`src/rtl/stack_pkg.sv`:
```
`default_nettype none
// ============================================================================
//  Module   : stack_pkg
//  Brief    : Shared types and constants for the stack engine: FSM state
//             encoding, push/pop op encoding, default stack bounds.
//  Revision : 1.0 - initial release
// ============================================================================
package stack_pkg;

    // Engine FSM states; ERR is only reachable with bounds checking built in
    typedef enum logic [1:0] {
        IDLE = 2'd0,
        MEM  = 2'd1,
        UPD  = 2'd2,
        ERR  = 2'd3
    } state_t;

    // op_push encoding
    localparam logic c_op_pop  = 1'b0;
    localparam logic c_op_push = 1'b1;

    // Empty-stack SP (also the SP reset value) and lowest legal SP
    localparam logic [15:0] c_stack_base_default  = 16'hFFFF;
    localparam logic [15:0] c_stack_limit_default = 16'hFF00;

endpackage : stack_pkg
`default_nettype wire

```
`src/rtl/stack_bounds_chk.sv`:
```
`default_nettype none
// ============================================================================
//  Module   : stack_bounds_chk
//  Brief    : Combinational overflow/underflow detection for a requested
//             stack operation against the configured stack bounds.
//  Revision : 1.0 - initial release
// ============================================================================
module stack_bounds_chk
    import stack_pkg::*;
#(
    parameter logic [15:0] STACK_BASE  = c_stack_base_default,
    parameter logic [15:0] STACK_LIMIT = c_stack_limit_default
) (
    input  logic [15:0] sp,
    input  logic        push,
    output logic        ovf,
    output logic        udf
);

    // Push at the limit would write below the stack; pop at base has nothing to read
    always_comb begin
        ovf = (push == c_op_push) && (sp == STACK_LIMIT);
        udf = (push == c_op_pop)  && (sp == STACK_BASE);
    end

endmodule : stack_bounds_chk
`default_nettype wire

```
`src/rtl/stack_engine.sv`:
```
`default_nettype none
// ============================================================================
//  Module   : stack_engine
//  Brief    : Single-outstanding push/pop engine. Push writes mem[SP] then
//             SP-1 (post-decrement); pop reads mem[SP+1] then SP+1
//             (pre-increment). Memory handshake waits indefinitely for ack.
//             Optional bounds checking: define STACK_BOUNDS_CHECK_EN.
//  Revision : 1.0 - initial release
// ============================================================================
module stack_engine
    import stack_pkg::*;
#(
    parameter logic [15:0] STACK_BASE  = c_stack_base_default,
    parameter logic [15:0] STACK_LIMIT = c_stack_limit_default
) (
    input  logic        clk,
    input  logic        reset,
    // operation request
    input  logic        op_valid,
    output logic        op_ready,
    input  logic        op_push,
    input  logic [15:0] op_data,
    // completion result
    output logic        res_valid,
    output logic [15:0] res_data,
    output logic        res_err,
    // SP register interface
    input  logic [15:0] sp_val,
    output logic        sp_push,
    output logic        sp_pop,
    output logic [15:0] sp_new,
    // stack memory
    output logic        mem_req,
    output logic        mem_we,
    output logic [15:0] mem_addr,
    output logic [15:0] mem_wdata,
    input  logic [15:0] mem_rdata,
    input  logic        mem_ack,
    // sticky error flags
    output logic        err_ovf,
    output logic        err_udf
);

    state_t      r_state;
    logic        r_push;
    logic [15:0] r_sp;

`ifdef STACK_BOUNDS_CHECK_EN
    logic w_ovf;
    logic w_udf;

    // Checked against the live request; these are the values latched on acceptance
    stack_bounds_chk #(
        .STACK_BASE  (STACK_BASE),
        .STACK_LIMIT (STACK_LIMIT)
    ) u_bounds_chk (
        .sp   (sp_val),
        .push (op_push),
        .ovf  (w_ovf),
        .udf  (w_udf)
    );
`else
    // Without bounds checking every operation wraps; no error can be raised
    logic w_unused_bounds;
    assign w_unused_bounds = ^{STACK_BASE, STACK_LIMIT};
    assign res_err = 1'b0;
    assign err_ovf = 1'b0;
    assign err_udf = 1'b0;
`endif

    // Control FSM with all outputs registered; reset abandons any memory access
    always_ff @(posedge clk or posedge reset) begin
        if (reset) begin
            r_state   <= IDLE;
            r_push    <= 1'b0;
            r_sp      <= 16'h0000;
            op_ready  <= 1'b1;
            res_valid <= 1'b0;
            res_data  <= 16'h0000;
            sp_push   <= 1'b0;
            sp_pop    <= 1'b0;
            sp_new    <= 16'h0000;
            mem_req   <= 1'b0;
            mem_we    <= 1'b0;
            mem_addr  <= 16'h0000;
            mem_wdata <= 16'h0000;
`ifdef STACK_BOUNDS_CHECK_EN
            res_err   <= 1'b0;
            err_ovf   <= 1'b0;
            err_udf   <= 1'b0;
`endif
        end else begin
            case (r_state)
                IDLE: begin
                    if (op_valid && op_ready) begin
                        r_push   <= op_push;
                        r_sp     <= sp_val;
                        op_ready <= 1'b0;
`ifdef STACK_BOUNDS_CHECK_EN
                        if (w_ovf || w_udf) begin
                            r_state   <= ERR;
                            res_valid <= 1'b1;
                            res_err   <= 1'b1;
                            res_data  <= 16'h0000;
                            err_ovf   <= err_ovf | w_ovf;
                            err_udf   <= err_udf | w_udf;
                        end else
`endif
                        begin
                            r_state   <= MEM;
                            mem_req   <= 1'b1;
                            mem_we    <= op_push;
                            mem_wdata <= op_data;
                            // Push writes at SP, pop reads one above it
                            mem_addr  <= (op_push == c_op_push) ? sp_val : sp_val + 16'd1;
                        end
                    end
                end

                MEM: begin
                    if (mem_ack) begin
                        r_state   <= UPD;
                        mem_req   <= 1'b0;
                        mem_we    <= 1'b0;
                        res_valid <= 1'b1;
                        if (r_push == c_op_push) begin
                            sp_push  <= 1'b1;
                            sp_new   <= r_sp - 16'd1;
                            res_data <= 16'h0000;
                        end else begin
                            sp_pop   <= 1'b1;
                            sp_new   <= r_sp + 16'd1;
                            res_data <= mem_rdata;
                        end
                    end
                end

                UPD: begin
                    r_state   <= IDLE;
                    op_ready  <= 1'b1;
                    res_valid <= 1'b0;
                    res_data  <= 16'h0000;
                    sp_push   <= 1'b0;
                    sp_pop    <= 1'b0;
                end

`ifdef STACK_BOUNDS_CHECK_EN
                ERR: begin
                    r_state   <= IDLE;
                    op_ready  <= 1'b1;
                    res_valid <= 1'b0;
                    res_err   <= 1'b0;
                end
`endif

                default: begin
                    r_state   <= IDLE;
                    op_ready  <= 1'b1;
                    res_valid <= 1'b0;
                    sp_push   <= 1'b0;
                    sp_pop    <= 1'b0;
                    mem_req   <= 1'b0;
                end
            endcase
        end
    end

endmodule : stack_engine
`default_nettype wire

```
`config.mk`:
```
export PLATFORM = asap7
export DESIGN_NAME = stack_engine
export DESIGN_NICKNAME = d
export VERILOG_FILES = /design/src/rtl/stack_pkg.sv /design/src/rtl/stack_bounds_chk.sv /design/src/rtl/stack_engine.sv
export SDC_FILE = /design/constraint.sdc
export NUM_CORES = 1
export LEC_CHECK = 0
export ABC_CLOCK_PERIOD_IN_PS = 795
export BUFFER_PORTS_ARGS = -buffer_cell BUFx2_ASAP7_75t_R
export CAP_MARGIN = 40
export CORE_MARGIN = 1.2
export CORE_UTILIZATION = 50
export CORNER = BC
export CTS_CLUSTER_DIAMETER = 25
export DETAILED_ROUTE_END_ITERATION = 7
export PLACE_DENSITY = 0.84
export SYNTH_ARGS = -nofsm -noshare
export SYNTH_HDL_FRONTEND = slang
export SYNTH_HIERARCHICAL = 1
export SYNTH_MINIMUM_KEEP_SIZE = 0
export SYNTH_SLANG_ARGS = --single-unit
```
`constraint.sdc`:
```
# times in ps, capacitances in fF
create_clock -name clk -period 795 [get_ports clk]
set_input_delay 198.75 -clock clk [delete_from_list [all_inputs] [get_ports clk]]
set_output_delay 198.75 -clock clk [all_outputs]
set_load 0.5 [all_outputs]
```
`asap7_excerpts/config.mk`:
```
# Some lines of asap7/config.mk
# The design's config.mk overrides what is set with ?=.
export DONT_USE_CELLS          = *x1p*_ASAP7* *xp*_ASAP7*
export DONT_USE_CELLS          += SDF* ICG*
export PLACE_DENSITY ?= 0.60
export MIN_ROUTING_LAYER       ?= M2
export MIN_CLK_ROUTING_LAYER   ?= M4
export MAX_ROUTING_LAYER       ?= M7
```
`asap7_excerpts/tech.lef`:
```
# Some lines of asap7/lef/asap7_tech_1x_201209.lef
LAYER M2
  TYPE ROUTING ;
  DIRECTION HORIZONTAL ;
  WIDTH 0.018 ;
  PITCH 0.045 0.036 ;
END M2
LAYER M3
  TYPE ROUTING ;
  DIRECTION VERTICAL ;
  PITCH 0.036 ;
  WIDTH 0.018 ;
END M3
LAYER M4
  TYPE ROUTING ;
  DIRECTION HORIZONTAL ;
  PITCH 0.048 ;
  WIDTH 0.024 ;
END M4
LAYER M5
  TYPE ROUTING ;
  DIRECTION VERTICAL ;
  PITCH 0.048 ;
  WIDTH 0.024 ;
END M5
LAYER M6
  TYPE ROUTING ;
  DIRECTION HORIZONTAL ;
  PITCH 0.064 ;
  WIDTH 0.032 ;
END M6
LAYER M7
  TYPE ROUTING ;
  DIRECTION VERTICAL ;
  PITCH 0.064 ;
  WIDTH 0.032 ;
  TYPE ROUTING ;
  DIRECTION VERTICAL ;
END M7
# Some lines of asap7/lef/asap7sc7p5t_28_R_1x_220121a.lef
SITE asap7sc7p5t
  CLASS CORE ;
  SIZE 0.054 BY 0.270 ;
END asap7sc7p5t
```
`asap7_excerpts/setRC.tcl`:
```
# Some lines of asap7/setRC.tcl
# kohm/um and fF/um, for estimates until the routed wires are extracted.
set_layer_rc -layer M2 -resistance 4.62311E-02 -capacitance 1.84542E-01
set_layer_rc -layer M3 -resistance 3.63251E-02 -capacitance 1.53955E-01
set_layer_rc -layer M4 -resistance 2.03083E-02 -capacitance 1.89434E-01
set_layer_rc -layer M5 -resistance 1.93005E-02 -capacitance 1.71593E-01
set_layer_rc -layer M6 -resistance 1.18619E-02 -capacitance 1.76146E-01
set_layer_rc -layer M7 -resistance 1.25311E-02 -capacitance 1.47030E-01
set_wire_rc -signal -resistance 3.23151E-02 -capacitance 1.73323E-01
set_wire_rc -clock -resistance 5.13971E-02 -capacitance 1.44549E-01
```
`asap7_excerpts/cells.lib`:
```
/* Parts of the Liberty data used for synthesis and timing (excerpt, values as in the source). It
   holds, for a selection of cell families, the type with the most total area after synthesis of run
   1. It also covers part of the worst setup path after layout of run 1. Some of that path's arcs
   have their delay table, in full. The other tables are samples, cut to their first index points.
   All files have the units and conditions of the first. Everything else is left out. */
/* asap7/lib/NLDM/asap7sc7p5t_INVBUF_RVT_FF_nldm_220122.lib.gz */
library (asap7sc7p5t_INVBUF_RVT_FF_nldm_211120) {
  delay_model : table_lookup;
  capacitive_load_unit (1,ff);
  leakage_power_unit : "1pW";
  time_unit : "1ps";
  voltage_unit : "1V";
  nom_temperature : 0;
  nom_voltage : 0.77;
  operating_conditions (PVT_0P77V_0C) {
    process : 1;
    temperature : 0;
    voltage : 0.77;
  }
  lu_table_template (delay_template_7x7_x1) {
    variable_1 : input_net_transition;
    variable_2 : total_output_net_capacitance;
  }
  cell (BUFx2_ASAP7_75t_R) {
    area : 0.0729;
    pin (Y) {
      direction : output;
      function : "A";
      timing () {
        related_pin : "A";
        timing_sense : positive_unate;
        timing_type : combinational;
        cell_fall (delay_template_7x7_x1) {
          index_1 ("5, 10, 20, 40, 80, 160, 320");
          index_2 ("1.44, 2.88, 5.76, 11.52, 23.04, 46.08, 92.16");
          values ( \
            "13.3951, 15.6055, 19.421, 26.363, 39.8217, 66.6058, 120.096", \
            "15.033, 17.2451, 21.0313, 27.9712, 41.4448, 68.2199, 121.71", \
            "18.1586, 20.3794, 24.1683, 31.066, 44.5322, 71.325, 124.821", \
            "22.9131, 25.2633, 29.1814, 36.1697, 49.6531, 76.4239, 129.922", \
            "29.5341, 32.0679, 36.0939, 43.2757, 56.7233, 83.4518, 136.725", \
            "38.7051, 41.5085, 45.8997, 53.2235, 66.7106, 93.3994, 146.873", \
            "51.8613, 55.0698, 59.9474, 67.7138, 81.4166, 108.192, 161.789" \
          );
        }
      }
    }
    pin (A) {
      direction : input;
      capacitance : 0.577042;
    }
  }
  cell (INVx1_ASAP7_75t_R) {
    area : 0.04374;
    leakage_power () {
      value : 32.6162;
    }
    pin (Y) {
      direction : output;
      function : "!A";
      timing () {
        related_pin : "A";
        timing_sense : negative_unate;
        timing_type : combinational;
        cell_rise (delay_template_7x7_x1) {
          index_1 ("5, 10, 20, 40, 80, 160, 320");
          index_2 ("0.72, 1.44, 2.88, 5.76, 11.52, 23.04, 46.08");
          values ( \
            "5.14806, 7.10554, 10.9386, 18.4988, 33.611, 63.8098, 124.057", \
            "6.61307, 8.77241, 12.5882, 20.1878, 35.2695, 65.3812, 125.717", \
            "8.68634, 11.5546, 16.0743, 23.6779, 38.7117, 68.7532, 129.057", \
            "11.5826, 15.3862, 21.4407, 30.6086, 45.8807, 76.0423, 136.01", \
            "15.5679, 20.7902, 28.861, 41.2033, 59.6935, 89.9615, 149.886", \
            "21.3729, 28.3053, 39.0587, 55.8996, 80.5968, 117.616, 178.899", \
            "30.1036, 39.2435, 53.6985, 75.924, 109.691, 159.007, 233.942" \
          );
        }
      }
    }
    pin (A) {
      direction : input;
      capacitance : 0.683716;
    }
  }
}
/* asap7/lib/NLDM/asap7sc7p5t_OA_RVT_FF_nldm_211120.lib.gz */
library (asap7sc7p5t_OA_RVT_FF_nldm_211120) {
  cell (OA21x2_ASAP7_75t_R) {
    area : 0.10206;
    leakage_power () {
      value : 118.393;
    }
    pin (Y) {
      direction : output;
      function : "(A1 * B) + (A2 * B)";
    }
    pin (A1) {
      direction : input;
      capacitance : 0.618357;
    }
    pin (A2) {
      direction : input;
      capacitance : 0.64849;
    }
    pin (B) {
      direction : input;
      capacitance : 0.636321;
    }
  }
}
/* asap7/lib/NLDM/asap7sc7p5t_SIMPLE_RVT_FF_nldm_211120.lib.gz */
library (asap7sc7p5t_SIMPLE_RVT_FF_nldm_250407) {
  lu_table_template (delay_template_7x7) {
    variable_1 : input_net_transition;
    variable_2 : total_output_net_capacitance;
  }
  cell (OR3x1_ASAP7_75t_R) {
    area : 0.08748;
    pin (Y) {
      direction : output;
      function : "(A) + (B) + (C)";
      timing () {
        related_pin : "C";
        timing_sense : positive_unate;
        timing_type : combinational;
        cell_rise (delay_template_7x7) {
          index_1 ("5, 10, 20, 40, 80, 160, 320");
          index_2 ("0.72, 1.44, 2.88, 5.76, 11.52, 23.04, 46.08");
          values ( \
            "10.8984, 13.0172, 16.9539, 24.597, 39.7322, 69.8969, 130.182", \
            "12.4113, 14.5187, 18.4588, 26.1108, 41.2496, 71.4242, 131.708", \
            "14.7393, 16.8763, 20.8382, 28.5118, 43.6501, 73.8288, 134.117", \
            "17.8005, 19.9272, 23.8788, 31.6035, 46.7855, 76.967, 137.253", \
            "21.6084, 23.808, 27.7813, 35.4523, 50.6587, 80.9471, 141.223", \
            "25.9716, 28.3187, 32.3584, 40.0004, 55.161, 85.4312, 145.828", \
            "30.2897, 32.9938, 37.2937, 44.9949, 60.1858, 90.4715, 150.883" \
          );
        }
      }
    }
    pin (A) {
      direction : input;
      capacitance : 0.653695;
    }
    pin (B) {
      direction : input;
      capacitance : 0.613187;
    }
    pin (C) {
      direction : input;
      capacitance : 0.646268;
    }
  }
}
/* asap7/lib/NLDM/asap7sc7p5t_SEQ_RVT_FF_nldm_220123.lib */
library (asap7sc7p5t_SEQ_RVT_FF_nldm_220123) {
  power_lut_template (passive_power_template_7x1) {
    variable_1 : input_transition_time;
  }
  cell (DFFASRHQNx1_ASAP7_75t_R) {
    area : 0.37908;
    leakage_power () {
      value : 190.671;
    }
    pin (QN) {
      direction : output;
      function : "IQN";
    }
    pin (CLK) {
      direction : input;
      capacitance : 0.503152;
      internal_power () {
        when : "(!D * !RESETN * !SETN * !QN)";
        rise_power (passive_power_template_7x1) {
          index_1 ("5, 10, 20");
          values ( \
            "0.3345, 0.32966, 0.324972" \
          );
        }
      }
    }
    pin (D) {
      direction : input;
      capacitance : 0.623429;
    }
    pin (RESETN) {
      direction : input;
      capacitance : 0.802909;
    }
    pin (SETN) {
      direction : input;
      capacitance : 1.16446;
    }
    ff (IQN,IQNN) {
      clear : "!SETN";
      clocked_on : "CLK";
      next_state : "!D";
      preset : "!RESETN";
    }
  }
}
```
Word-level counts from Yosys, hierarchy flattened:

Index checks and enable logic that the tools add are counted.

* register bits after elaboration: 89
* output and inout bits: 73
* input port bits: 53
* word-level logic and storage cells: 62

* add/sub/neg operators: 3
* bitwise operators: 3
* reduce and logical (&&, ||, !) cells: 14
* multiplexer cells: 23
* equality and inequality tests: 6

Operator list (count)
* 2-to-1 mux 16 bit: 4
* adder 16 x 1 -> 16 bit, second input constant: 2
* one-hot mux 16 bit (2 select lines): 1
* subtractor 16 x 1 -> 16 bit, second input constant: 1
* AND reduction 2 bit: 6
* AND reduction 3 bit: 4
* one-hot mux 1 bit (2 select lines): 5
* 2-to-1 mux 1 bit: 9
* != test 2 bit, second input constant: 4
* 2-to-1 mux 2 bit: 2
* one-hot mux 2 bit (2 select lines): 1
* nonzero test 2 bit: 2
* inverter 1 bit: 3
* one-hot mux 1 bit (3 select lines): 1
* == test 2 x 1 -> 1 bit, second input constant: 1
* == test 2 bit, second input constant: 1
* logical NOT 2 bit: 1
* logical AND 1 bit: 1

Logic depth before layout (Yosys ltp):

Gate-level depths: netlist of run 1.

* depth after elaboration: 3
* mapped depth: 8
* gate-level depth less buffers: 7

Worst setup path before layout of run 1:

No wires, ideal clock.

* path kind: input -> register
* from: in sp_val[10]
* to: reg mem_addr[14]
* cell stages on the path: 5
* data required time: 780.3 ps
* library setup time: 14.7 ps
* buffers on the path: 0
* data arrival time: 319.5 ps
* slack: 460.8 ps
* path through: AND3x1 -> AND5x1 -> AND4x1 -> XOR2x2 -> OA21x2

* cells in the longest elaborated chain, start to end: 2

RTL lines
* from (decl): line stack_engine.sv:28 `input logic [15:0] sp_val,`
* adder 16 x 1 -> 16 bit: line stack_engine.sv:115 `mem_addr <= (op_push == c_op_push) ? sp_val : sp_val + 16'd1;`
* 2-to-1 mux 16 bit: line stack_engine.sv:115
* to (signal assigned): line stack_engine.sv:115
* to (decl): line stack_engine.sv:35 `output logic [15:0] mem_addr,`

Every way passes these cells.
A chain may end at the register's enable or synchronous reset.

Worst setup path in the final report of run 1:

* from: in mem_ack
* to: reg sp_new[13]

* cells in the longest elaborated chain, start to end: 1

RTL lines
* from (decl): line stack_engine.sv:38 `input logic mem_ack,`
* AND reduction 2 bit (no line)
* to (signal assigned): line stack_engine.sv:128 `sp_new <= r_sp - 16'd1;`
* to (signal assigned): line stack_engine.sv:132 `sp_new <= r_sp + 16'd1;`
* to (decl): line stack_engine.sv:31 `output logic [15:0] sp_new,`

Every way passes these cells.

The excerpt's cells in the synthesized netlist of run 1:

Instances and area
* DFFASRHQNx1: count 89, area of all instances 33.738 um^2
* OA21x2: count 59, area of all instances 6.022 um^2
* INVx1: count 83, area of all instances 3.630 um^2
* BUFx2: count 31, area of all instances 2.260 um^2
* OR3x1: count 10, area of all instances 0.875 um^2
* types not in the excerpt (39): count 246, area of all instances 27.658 um^2
* total: count 518, area of all instances 74.183 um^2

Worst setup path after layout of run 1, arc by arc:

With extracted wires. A load is pins plus wire; the timer also models wire resistance, so a delay can differ from the table's value at that load.

* path kind: input -> register
* arrival at the input port: 198.8 ps

Arcs
* BUFx2: arc A -> Y, edges fall -> fall, wire delay to the input 0.1 ps, slew at the input 0.2 ps, fanout 4, output load 3.04 fF, arc delay 14.2 ps, output arrival 213.0 ps
* INVx1: arc A -> Y, edges fall -> rise, wire delay to the input 0.2 ps, slew at the input 11.0 ps, fanout 2, output load 1.51 fF, arc delay 9.2 ps, output arrival 222.3 ps
* OR3x1: arc C -> Y, edges rise -> rise, wire delay to the input 0.1 ps, slew at the input 12.0 ps, fanout 7, output load 9.14 fF, arc delay 34.6 ps, output arrival 257.1 ps
* INVx3: arc A -> Y, edges rise -> fall, wire delay to the input 1.2 ps, slew at the input 59.5 ps, fanout 33, output load 25.49 fF, arc delay 37.0 ps, output arrival 295.3 ps
* NAND2x1: arc A -> Y, edges fall -> rise, wire delay to the input 5.4 ps, slew at the input 59.1 ps, fanout 1, output load 0.71 fF, arc delay 19.4 ps, output arrival 320.1 ps
* OR5x1: arc E -> Y, edges rise -> rise, wire delay to the input 0.1 ps, slew at the input 19.6 ps, fanout 1, output load 0.83 fF, arc delay 19.5 ps, output arrival 339.6 ps
* AND4x2: arc B -> Y, edges rise -> rise, wire delay to the input 0.1 ps, slew at the input 8.8 ps, fanout 1, output load 0.73 fF, arc delay 24.2 ps, output arrival 363.9 ps

* data arrival time: 363.9 ps
* data required time: 829.7 ps
* slack: 465.8 ps

==> results of run 1 <==
## registers in the layout (all words and copies together), names as in the netlist
signal	count
sp_pop	1
mem_we	1
op_ready	1
sp_new	16
mem_req	1
res_valid	1
mem_addr	16
r_sp	16
mem_wdata	16
res_data	16
r_state	2
r_push	1
sp_push	1
## Yosys cell counts (2+ instances only)
cell         instances  area share [%]
BUFx2               31             3.0
AND4x1              15             2.1
OR2x2               28             3.3
OR5x1                4            0.63
OA31x2               2            0.59
AND5x2               2            0.79
AO22x1               2            0.35
DFFASRHQNx1         89              45
OR4x1                7            0.96
AOI21x1              9             1.4
AND2x2               8            0.94
INVx2                2            0.16
OA21x2              59             8.1
XNOR2x2             16             3.5
OA211x2              3            0.47
BUFx3                6            0.71
OAI21x1              3            0.47
NAND2x1             40             4.7
INVx1               83             4.9
AOI211x1             6             1.4
AND5x1               4            0.63
AO21x1              20             2.4
XOR2x2              14             3.0
NOR2x1               5            0.59
AOI221x1             3            0.83
AOI22x1              2            0.39
OR3x1               10             1.2
BUFx4f               2            0.31
AO32x1              16             2.5
AND3x1              13             1.5
## stage by stage
stage          area (um^2)  utilization [%]  std cells  setup slack [ps]
3_5_place_dp          87.4             60.8        783               419
6_report              89.4             62.2        798               466
3_3_place_gp          86.6             60.3        780               349
5_1_grt               89.4             62.2        798               462
4_1_cts               89.4             62.2        798               470
2_1_floorplan         78.1                -        608               363
## power groups by stage
stage / clock [mW] / sequential [mW] / combinational [mW]
5_1_grt: 0.112 / 0.350 / 0.494
3_5_place_dp: 0 / 0.349 / 0.473
6_report: 0.106 / 0.344 / 0.471
3_3_place_gp: 0 / 0.347 / 0.464
4_1_cts: 0.107 / 0.344 / 0.474
2_1_floorplan: 0 / 0.316 / 0.415
## how the worst min path moves through the flow
stage,depth (start not counted),slack (ps),to,start
2_1_floorplan,1,38,mem_addr[1],mem_addr[1]
3_3_place_gp,1,39,mem_addr[3],mem_addr[3]
3_5_place_dp,1,40,mem_addr[3],mem_addr[3]
4_1_cts,1,40,mem_addr[3],mem_addr[3]
5_1_grt,1,41,mem_addr[1],mem_addr[1]
6_report,1,40,mem_addr[3],mem_addr[3]
## routing by layer
metal  vias up  share of wire [%]  wire [um]  GRT usage [%]
M1        2006                  -          -              -
M2        2810                 37        523           18.8
M3         357                 46        652           15.4
M4          59                 13        189           4.02
M5           2                3.8         54           2.45
M6           0                  0          0              0
M7           -                  0          0              0
## area by class of cell
| class | count | share of cell area [%] |
|---|---|---|
| Sequential cell | 89 | 37.8 |
| Multi-Input combinational cell | 301 | 37.4 |
| Timing Repair Buffer | 127 | 11.0 |
| Tie cell | 92 | 4.50 |
| Inverter | 86 | 4.29 |
| Tap cell | 88 | 2.87 |
| Clock buffer | 11 | 1.48 |
| Clock inverter | 4 | 0.702 |
## cell families (layout without fill, tap and decap cells)
logic type	Yosys count	in the layout	share of synthesized area [%]
xor+xnor	30	30	6.49
flops	89	89	45.5
other cells	2	92	0.118
fa+ha+maj	1	1	0.275
buf+inv	126	228	9.41
simple gates	138	138	17.7
compound gates	132	132	20.5
==> results.py, run 1 <==
metrics = {
    "run": {
        "cap_violations": 0,
    },
    "pwr": {
        "powerDensity_mw_per_mm2": 10300,
        "ir_drop_mv": 2.36,
        "pwr-share-seq_pct": 37.4,
        "p_int_mw": 0.591,
        "power_frac_comb_pct": 51.1,
        "p_leak_nw": 45.4,
        "p_sw_mw": 0.330,
        "switching_share_pct": 35.8,
        "clkPwrFrac_pct": 11.5,
        "p_total_mw": 0.921,
    },
    "place": {
        "dp_hpwl_um": 1080,
        "io_buffer_count": 122,
        "gp_congestion": 0.565,
    },
    "floorplanning": {
        "rows": 44,
        "dieHeight_um": 14.6,
        "core_area_um2": 144,
        "io_pins": 126,
        "dieArea_um2": 213,
        "fp.dieW_um": 14.6,
        "start_util_pct": 51.6,
    },
    "global_route": {
        "grt_pass1_wl_um": 2320,
        "grt_pass1_vias": 4951,
        "overflow": 0,
        "grt_max_degree": 59,
        "grtUsageTotal_pct": 8.24,
    },
    "logic_synthesis": {
        "yosysWarnings": 32,
        "syn_area_um2": 74.2,
        "async_flop_share_pct": 100,
        "synth.avg_cell_area_um2": 0.143,
        "synth-seq-area-share_pct": 45.5,
        "synth_flop_cell": "DFFASRHQNx1",
        "ys_types": 44,
        "ys_ff_latch": 89,
        "syn_inst": 518,
    },
    "setup_path": {
        "reg2reg_to": "sp_new[12]",
        "crit_path_start": "mem_ack",
        "reg2reg_slack_ps": 543,
        "path_buf_inv": 3,
        "end_kind": "register",
        "cpPeakStageDelay_ps": 37,
        "reg2reg_from": "r_push",
        "cp_num_cells": 7,
        "critPathRequiredTime_ps": 830,
        "critical_path_class": "in -> reg",
        "rr_worst_depth": 7,
        "crit_chain": "BUFx2 > INVx1 > OR3x1 > INVx3 > NAND2x1 > OR5x1 > AND4x2",
        "cp-endpoint": "sp_new[13]",
        "crit_slowest_cell": "INVx3",
        "critPathLaunchType": "input port",
        "cp_data_arrival_time_ps": 364,
        "crit_fanout": 33,
        "critical_path.top_delay_family": "simple AND/OR/NAND/NOR gates",
    },
    "timing": {
        "grt_setup_unrepaired": "no",
        "worstMarginPinSlew_ps": 128,
        "slew_headroom_pct": 59.9,
        "period_share_pct": 41.4,
        "slew_viol_final": 0,
        "finalHoldViolations": 0,
        "period_minus_slack_ps": 329,
        "skew_ps": 3.35,
        "setup_tns_ps": 0,
        "fmax_mhz": 3040,
        "hold_ws_ps": 39.7,
        "finalSetupViolations": 0,
    },
    "clock_tree": {
        "clk_pin_slew_ps": 20,
        "clockRootBuffer": "BUFx4",
        "insertion_delay_ps": 49,
        "clock_path_buffers": 2,
        "hold_buffers": 0,
        "ctsResizeCount": 0,
        "cts.sinks": 89,
        "post-cts-setup-buffers": 0,
        "cts_max_level": 3,
        "numCtsBuffers": 9,
        "cts_tree": "done",
    },
    "drt": {
        "viasPerCell": 6.56,
        "via_count": 5234,
        "routedWlPerCell_um": 1.78,
        "drc": 0,
        "drtPass1Iterations": 4,
        "drt_iter0_drc": 129,
        "wl_um": 1420,
        "antenna_left": 0,
    },
    "final_layout": {
        "layout_commonest_cell": "BUFx2",
        "area.growth.synth_to_final_pct": 20.5,
        "diodes": 0,
        "fill_cells": 775,
        "final_cell_mix": "122 x BUFx2, 89 x DFFASRHQNx1, 89 x TIEHIx1, 82 x INVx1, 59 x OA21x2",
        "final_net_count": 760,
        "regArea_um2": 33.7,
        "multi_input_area_um2": 33.4,
        "layout-drive-gt1-share_pct": 40.3,
    },
    "outcome": {
        "status": "completed",
    },
    "min_path": {
        "worstHoldPathType": "reg -> reg",
    },
}
Note: power is estimated with default switching activity, not from simulation.
==> inputs of run 2 (changes only) <==
--- a/config.mk
+++ b/config.mk
@@ -5,7 +5,8 @@
 export SDC_FILE = /design/constraint.sdc
 export NUM_CORES = 1
 export LEC_CHECK = 0
-export ABC_CLOCK_PERIOD_IN_PS = 795
+export ABC_AREA = 1
+export ABC_CLOCK_PERIOD_IN_PS = 295
 export BUFFER_PORTS_ARGS = -buffer_cell BUFx2_ASAP7_75t_R
 export CAP_MARGIN = 40
 export CORE_MARGIN = 1.2
@@ -13,7 +14,7 @@
 export CORNER = BC
 export CTS_CLUSTER_DIAMETER = 25
 export DETAILED_ROUTE_END_ITERATION = 7
-export PLACE_DENSITY = 0.84
+export PLACE_DENSITY = 0.87
 export SYNTH_ARGS = -nofsm -noshare
 export SYNTH_HDL_FRONTEND = slang
 export SYNTH_HIERARCHICAL = 1
==> constraint.sdc (replaced) <==
# times in ps, capacitances in fF
create_clock -name clk -period 295 [get_ports clk]
set_input_delay 73.75 -clock clk [delete_from_list [all_inputs] [get_ports clk]]
set_output_delay 73.75 -clock clk [all_outputs]
set_load 0.5 [all_outputs]
==> run 2 against run 1 <==
  * Die area rose by 1.9%
  * Hold slack got worse by 3.4 ps
  * Critical path type is now reg -> reg
  * Area after synthesis rose by 2.2%
  * Largest cell class is now multi-input combinational cells
  * Wire length rose by 1.6%
==> results.py, run 2 <==
metrics = {
    "outcome": {
        "status": "completed",
    },
    "timing": {
        "slew_headroom_pct": 62.0,
        "slew_viol_final": 0,
        "fmax_mhz": 4320,
        "grt_setup_unrepaired": "no",
        "setup_tns_ps": 0,
        "finalHoldViolations": 0,
        "finalSetupViolations": 0,
        "period_share_pct": 78.5,
        "hold_ws_ps": 36.3,
        "fin_ws_ps": 63.5,
        "period_minus_slack_ps": 232,
        "skew_ps": 3.11,
        "worstMarginPinSlew_ps": 122,
    },
    "global_route": {
        "overflow": 0,
        "grt_max_degree": 44,
        "grt_pass1_wl_um": 2380,
        "grt_pass1_vias": 5083,
        "grtUsageTotal_pct": 8.53,
    },
    "min_path": {
        "timing.hold.worst_endpoint": "mem_addr[15]",
        "hold-path-cell-count": 3,
        "hold_start": "sp_val[15]",
        "worstHoldPathType": "in -> reg",
    },
    "logic_synthesis": {
        "syn_inst": 563,
        "synth_flop_cell": "DFFASRHQNx1",
        "ys_types": 31,
        "ys_ff_latch": 89,
        "synth_most_common_cell": "INVx1",
        "synth_commonest_cells": "116 x INVx1, 89 x DFFASRHQNx1, 66 x AO21x1, 42 x NAND2x1, 37 x AND3x1",
        "synth_top_area_share_pct": 44.5,
        "yosysWarnings": 32,
        "synth.avg_cell_area_um2": 0.135,
        "yosys.area.top_type": "DFFASRHQNx1",
        "async_flop_share_pct": 100,
        "ys_top_cells_by_area": "DFFASRHQNx1 44%, AO21x1 7.6%, INVx1 6.7%",
        "syn_area_um2": 75.8,
        "synth-seq-area-share_pct": 44.5,
    },
    "clock_tree": {
        "clock_path_buffers": 2,
        "hold_buffers": 0,
        "cts.sinks": 89,
        "cts_max_level": 3,
        "numCtsBuffers": 9,
        "insertion_delay_ps": 49,
        "cts_tree": "done",
        "post-cts-setup-buffers": 0,
        "clockRootBuffer": "BUFx4",
        "ctsResizeCount": 0,
        "clk_pin_slew_ps": 20,
    },
    "floorplanning": {
        "core_area_um2": 149,
        "rows": 45,
        "dieArea_um2": 217,
        "io_pins": 126,
        "dieHeight_um": 14.7,
        "fp.dieW_um": 14.7,
        "start_util_pct": 50.9,
    },
    "drt": {
        "via_count": 5359,
        "antenna_left": 0,
        "drc": 0,
        "drt_iter0_drc": 119,
        "wl_um": 1440,
        "routedWlPerCell_um": 1.68,
        "viasPerCell": 6.23,
        "drtPass1Iterations": 3,
    },
    "place": {
        "dp_hpwl_um": 1170,
        "placed_area_um2": 89.6,
        "io_buffer_count": 122,
        "dp_slack_ps": 44.4,
        "gp_congestion": 0.523,
    },
    "pwr": {
        "powerDensity_mw_per_mm2": 31500,
        "ir_drop_mv": 7.10,
        "p_leak_nw": 42.6,
    },
    "setup_path": {
        "reg2reg_to": "sp_new[15]",
        "critPathRequiredTime_ps": 330,
        "critPathLaunchType": "register",
        "reg2reg_slack_ps": 63,
        "rr_worst_depth": 10,
        "reg2reg_from": "r_push",
        "critical_path_class": "reg -> reg",
        "crit_fanout": 41,
        "end_kind": "register",
        "cp_data_arrival_time_ps": 266,
    },
    "final_layout": {
        "final_net_count": 819,
        "layout-drive-gt1-share_pct": 28.3,
        "fin_area_um2": 91.2,
        "layout_commonest_cell": "BUFx2",
        "diodes": 0,
        "final_cell_mix": "124 x BUFx2, 115 x INVx1, 89 x DFFASRHQNx1, 89 x TIEHIx1, 66 x AO21x1",
        "area.growth.synth_to_final_pct": 20.2,
        "final_core_util_pct": 61.2,
    },
    "run": {
        "cap_violations": 0,
    },
}
run 2: worst max path at each step:
| stage | slack [ps] | from | end |
|---|---|---|---|
| 2_1_floorplan | 71 | r_push | sp_new[14] |
| 3_3_place_gp | 49 | op_push | mem_addr[9] |
| 3_5_place_dp | 44 | op_push | mem_addr[9] |
| 4_1_cts | 67 | r_push | sp_new[13] |
| 5_1_grt | 56 | r_push | sp_new[15] |
| 6_report | 63 | r_push | sp_new[15] |
run 2: power by group:
part / internal [mW] / switching [mW]
clock network: 0.105 / 0.153
logic: 0.848 / 0.875
registers: 0.760 / 0.131
total: 1.71 / 1.16
run 2: logic make-up after synthesis:
| kind of cell | Yosys count | synth area share, % |
|---|---|---|
| AO/OA/AOI/OAI | 151 | 20.6 |
| buffers and inverters | 147 | 10.1 |
| AND/OR/NAND/NOR | 139 | 17.2 |
| flip-flops | 89 | 44.5 |
| XOR/XNOR | 34 | 7.21 |
| other | 2 | 0.115 |
| adder cells (fa/ha/maj) | 1 | 0.269 |
run 2: metrics by stage:
| stage | power, mW | instances |
|---|---|---|
| global placement | 2.62 | 844 |
| global route | 2.99 | 860 |
| detailed placement | 2.64 | 844 |
| finish | 2.87 | 860 |
| CTS | 2.89 | 860 |
| floorplan | 2.33 | 653 |
run 2: layout make-up:
class	instances	area, um^2
well taps	90	2.62
clock inverters	4	0.335
clock buffers	12	1.24
multi-input cells	325	34.4
fillers	783	57.8
inverters	119	5.28
repair buffers	129	9.56
flip-flops and latches	89	33.7
tie cells	92	4.02
run 2: critical path, stage by stage (launching register included):
cell	delay [ps]
DFFASRHQNx1	52
BUFx6f	27
XOR2x2	37
NAND2x1	10
NOR2x1	14
INVx1	10
OAI21x1	13
INVx1	10
AOI21x1	10
OAI21x1	8
NAND2x1	11
run 2: routing by layer:
layer | global-route usage, % | wire length, um | vias up
M7 | 0 | 0 | -
M6 | 0 | 0 | 0
M3 | 16.4 | 683 | 326
M4 | 4.72 | 195 | 66
M2 | 18.3 | 507 | 2875
M5 | 2.49 | 57 | 0
M1 | - | - | 2092
==> inputs of run 3 (changes only) <==
--- a/config.mk
+++ b/config.mk
@@ -6,7 +6,7 @@
 export NUM_CORES = 1
 export LEC_CHECK = 0
 export ABC_AREA = 1
-export ABC_CLOCK_PERIOD_IN_PS = 295
+export ABC_CLOCK_PERIOD_IN_PS = 200
 export BUFFER_PORTS_ARGS = -buffer_cell BUFx2_ASAP7_75t_R
 export CAP_MARGIN = 40
 export CORE_MARGIN = 1.2
==> constraint.sdc (replaced) <==
# times in ps, capacitances in fF
create_clock -name clk -period 200 [get_ports clk]
set_input_delay 50 -clock clk [delete_from_list [all_inputs] [get_ports clk]]
set_output_delay 50 -clock clk [all_outputs]
set_load 0.5 [all_outputs]
==> run 3 against run 2 <==
  * The run now ends with negative setup slack unresolved
  * Combinational power rose by 68%
  * Clock power rose by 85%
  * First-iteration DRC count increased by 1.7%
  * Sequential share of layout area fell by 2.1 points
  * Hold slack worse by 29 ps
  * Wire length up 6.6%
  * Clock skew is 0.13 ps higher
  * Non-clock buffer count rose by 46
  * Maximum frequency increased by 10%
  * Count of clock-buffer cells in the layout up 1
  * Flip-flop and latch count did not move
  * Cell area increased by 6.1%
  * Critical path type unchanged
  * Critical endpoint is now sp_new[12]
  * Largest power group unchanged
  * Highest routed layer unchanged
==> results.py, run 3 (synthesis results as in run 2) <==
metrics = {
    "setup_path": {
        "critPathRequiredTime_ps": 236,
        "end_kind": "register",
        "crit_chain": "BUFx3 > BUFx12f > XOR2x2 > BUFx3 > AO21x2 > NAND2x1 > OAI21x1 > XOR2x2 > OAI21x1",
        "cpPeakStageDelay_ps": 48,
        "critical_path_class": "reg -> reg",
        "crit_fanout": 6,
        "critPathLaunchType": "register",
        "crit_slowest_cell": "DFFASRHQNx1",
        "path_buf_inv": 3,
        "critical_path.top_delay_family": "buffers and inverters",
        "cp_data_arrival_time_ps": 246,
    },
    "clock_tree": {
        "insertion_delay_ps": 49,
        "numCtsBuffers": 9,
        "cts.sinks": 89,
        "cts_tree": "done",
        "clockRootBuffer": "BUFx4",
        "clk_pin_slew_ps": 21,
        "clock_path_buffers": 2,
        "cts_max_level": 3,
    },
    "floorplanning": {
        "io_pins": 126,
        "rows": 45,
        "core_area_um2": 149,
        "start_util_pct": 50.9,
        "dieArea_um2": 217,
        "dieHeight_um": 14.7,
        "fp.dieW_um": 14.7,
    },
    "timing": {
        "setup_tns_ps": -76.1,
        "finalSetupViolations": 11,
        "grt_setup_unrepaired": "yes",
        "period_minus_slack_ps": 210,
        "fmax_mhz": 4760,
        "slew_headroom_pct": 77.8,
        "finalHoldViolations": 0,
        "fin_ws_ps": -10.3,
        "worstMarginPinSlew_ps": 71.1,
        "slew_viol_final": 0,
        "skew_ps": 3.24,
        "period_share_pct": 105,
    },
    "place": {
        "dp_slack_ps": -7.84,
        "placed_area_um2": 93.5,
        "dp_hpwl_um": 1230,
        "io_buffer_count": 122,
        "gp_congestion": 0.540,
    },
    "drt": {
        "drtPass1Iterations": 6,
        "wl_um": 1540,
        "routedWlPerCell_um": 1.70,
        "antenna_left": 0,
        "via_count": 5586,
        "drc": 0,
        "drt_iter0_drc": 121,
        "viasPerCell": 6.17,
    },
    "final_layout": {
        "fin_area_um2": 96.7,
        "layout_commonest_cell": "BUFx2",
        "final_net_count": 865,
        "area.growth.synth_to_final_pct": 27.5,
        "diodes": 0,
        "final_cell_mix": "122 x BUFx2, 115 x INVx1, 89 x DFFASRHQNx1, 89 x TIEHIx1, 65 x AO21x1",
        "fill_cells": 777,
        "layout-drive-gt1-share_pct": 33.1,
    },
    "outcome": {
        "failed_checks": "negative setup slack",
        "status": "finished with violations",
    },
    "global_route": {
        "overflow": 0,
        "grt_max_degree": 39,
        "grtUsageTotal_pct": 8.86,
        "grt_pass1_vias": 5165,
        "grt_pass1_wl_um": 2480,
    },
    "run": {
        "cap_violations": 0,
    },
    "pwr": {
        "powerDensity_mw_per_mm2": 48200,
        "ir_drop_mv": 11.0,
        "p_leak_nw": 48.0,
    },
    "min_path": {
        "worstHoldPathType": "in -> async",
    },
}
-- run 3: worst paths after layout --
path,startpoint,end,slack (ps),depth (start not counted)
setup / recovery,r_push,sp_new[12],-10,9
hold / removal,reset,r_sp[15],7,2
setup reg to reg,r_push,sp_new[12],-10,9
hold reg to reg,sp_new[7],sp_new[7],38,1
max in group asynchronous,reset,res_data[13],129,3
min in group clk,sp_val[15],mem_addr[15],12,3
-- run 3: layout make-up --
type / count / area [um^2] / share of cell area [%]
repair buffers: 175 / 14.1 / 14.6
multi-input cells: 325 / 34.7 / 35.8
clock buffers: 13 / 1.74 / 1.79
inverters: 119 / 5.31 / 5.49
flip-flops and latches: 89 / 33.7 / 34.9
tie cells: 92 / 4.02 / 4.16
well taps: 90 / 2.62 / 2.71
clock inverters: 3 / 0.554 / 0.573
-- run 3: timing repair --
action | CTS | global route
hold buffers | 0 | 0
resized for setup | 4 | 7
setup buffers | 0 | 2
cloned | 0 | 2
setup endpoints to repair | 10 | 10
pin swaps | 0 | 5
hold endpoints to repair | 0 | 0
-- run 3: per-stage QoR --
step	hold slack, ps	total power [mW]	util, %	cells
floorplan	36.9	3.46	-	653
global placement	38.1	4.09	62.8	886
detailed placement	38.5	4.13	62.8	886
CTS	6.89	4.62	64.5	902
global route	5.17	4.85	65.0	906
finish	7.30	4.67	65.0	906
-- run 3: power by group --
group	internal, mW	switching, mW
Combinational	1.48	1.41
Sequential	1.12	0.183
Clock	0.234	0.243
-- run 3: per-layer routing --
metal  vias up  GRT usage (%)  wire length, um
M7           -              0                0
M6           0              0                0
M5           0           2.04               45
M4          56           4.04              199
M3         348           17.1              725
M2        2997           20.3              568
M1        2185              -                -
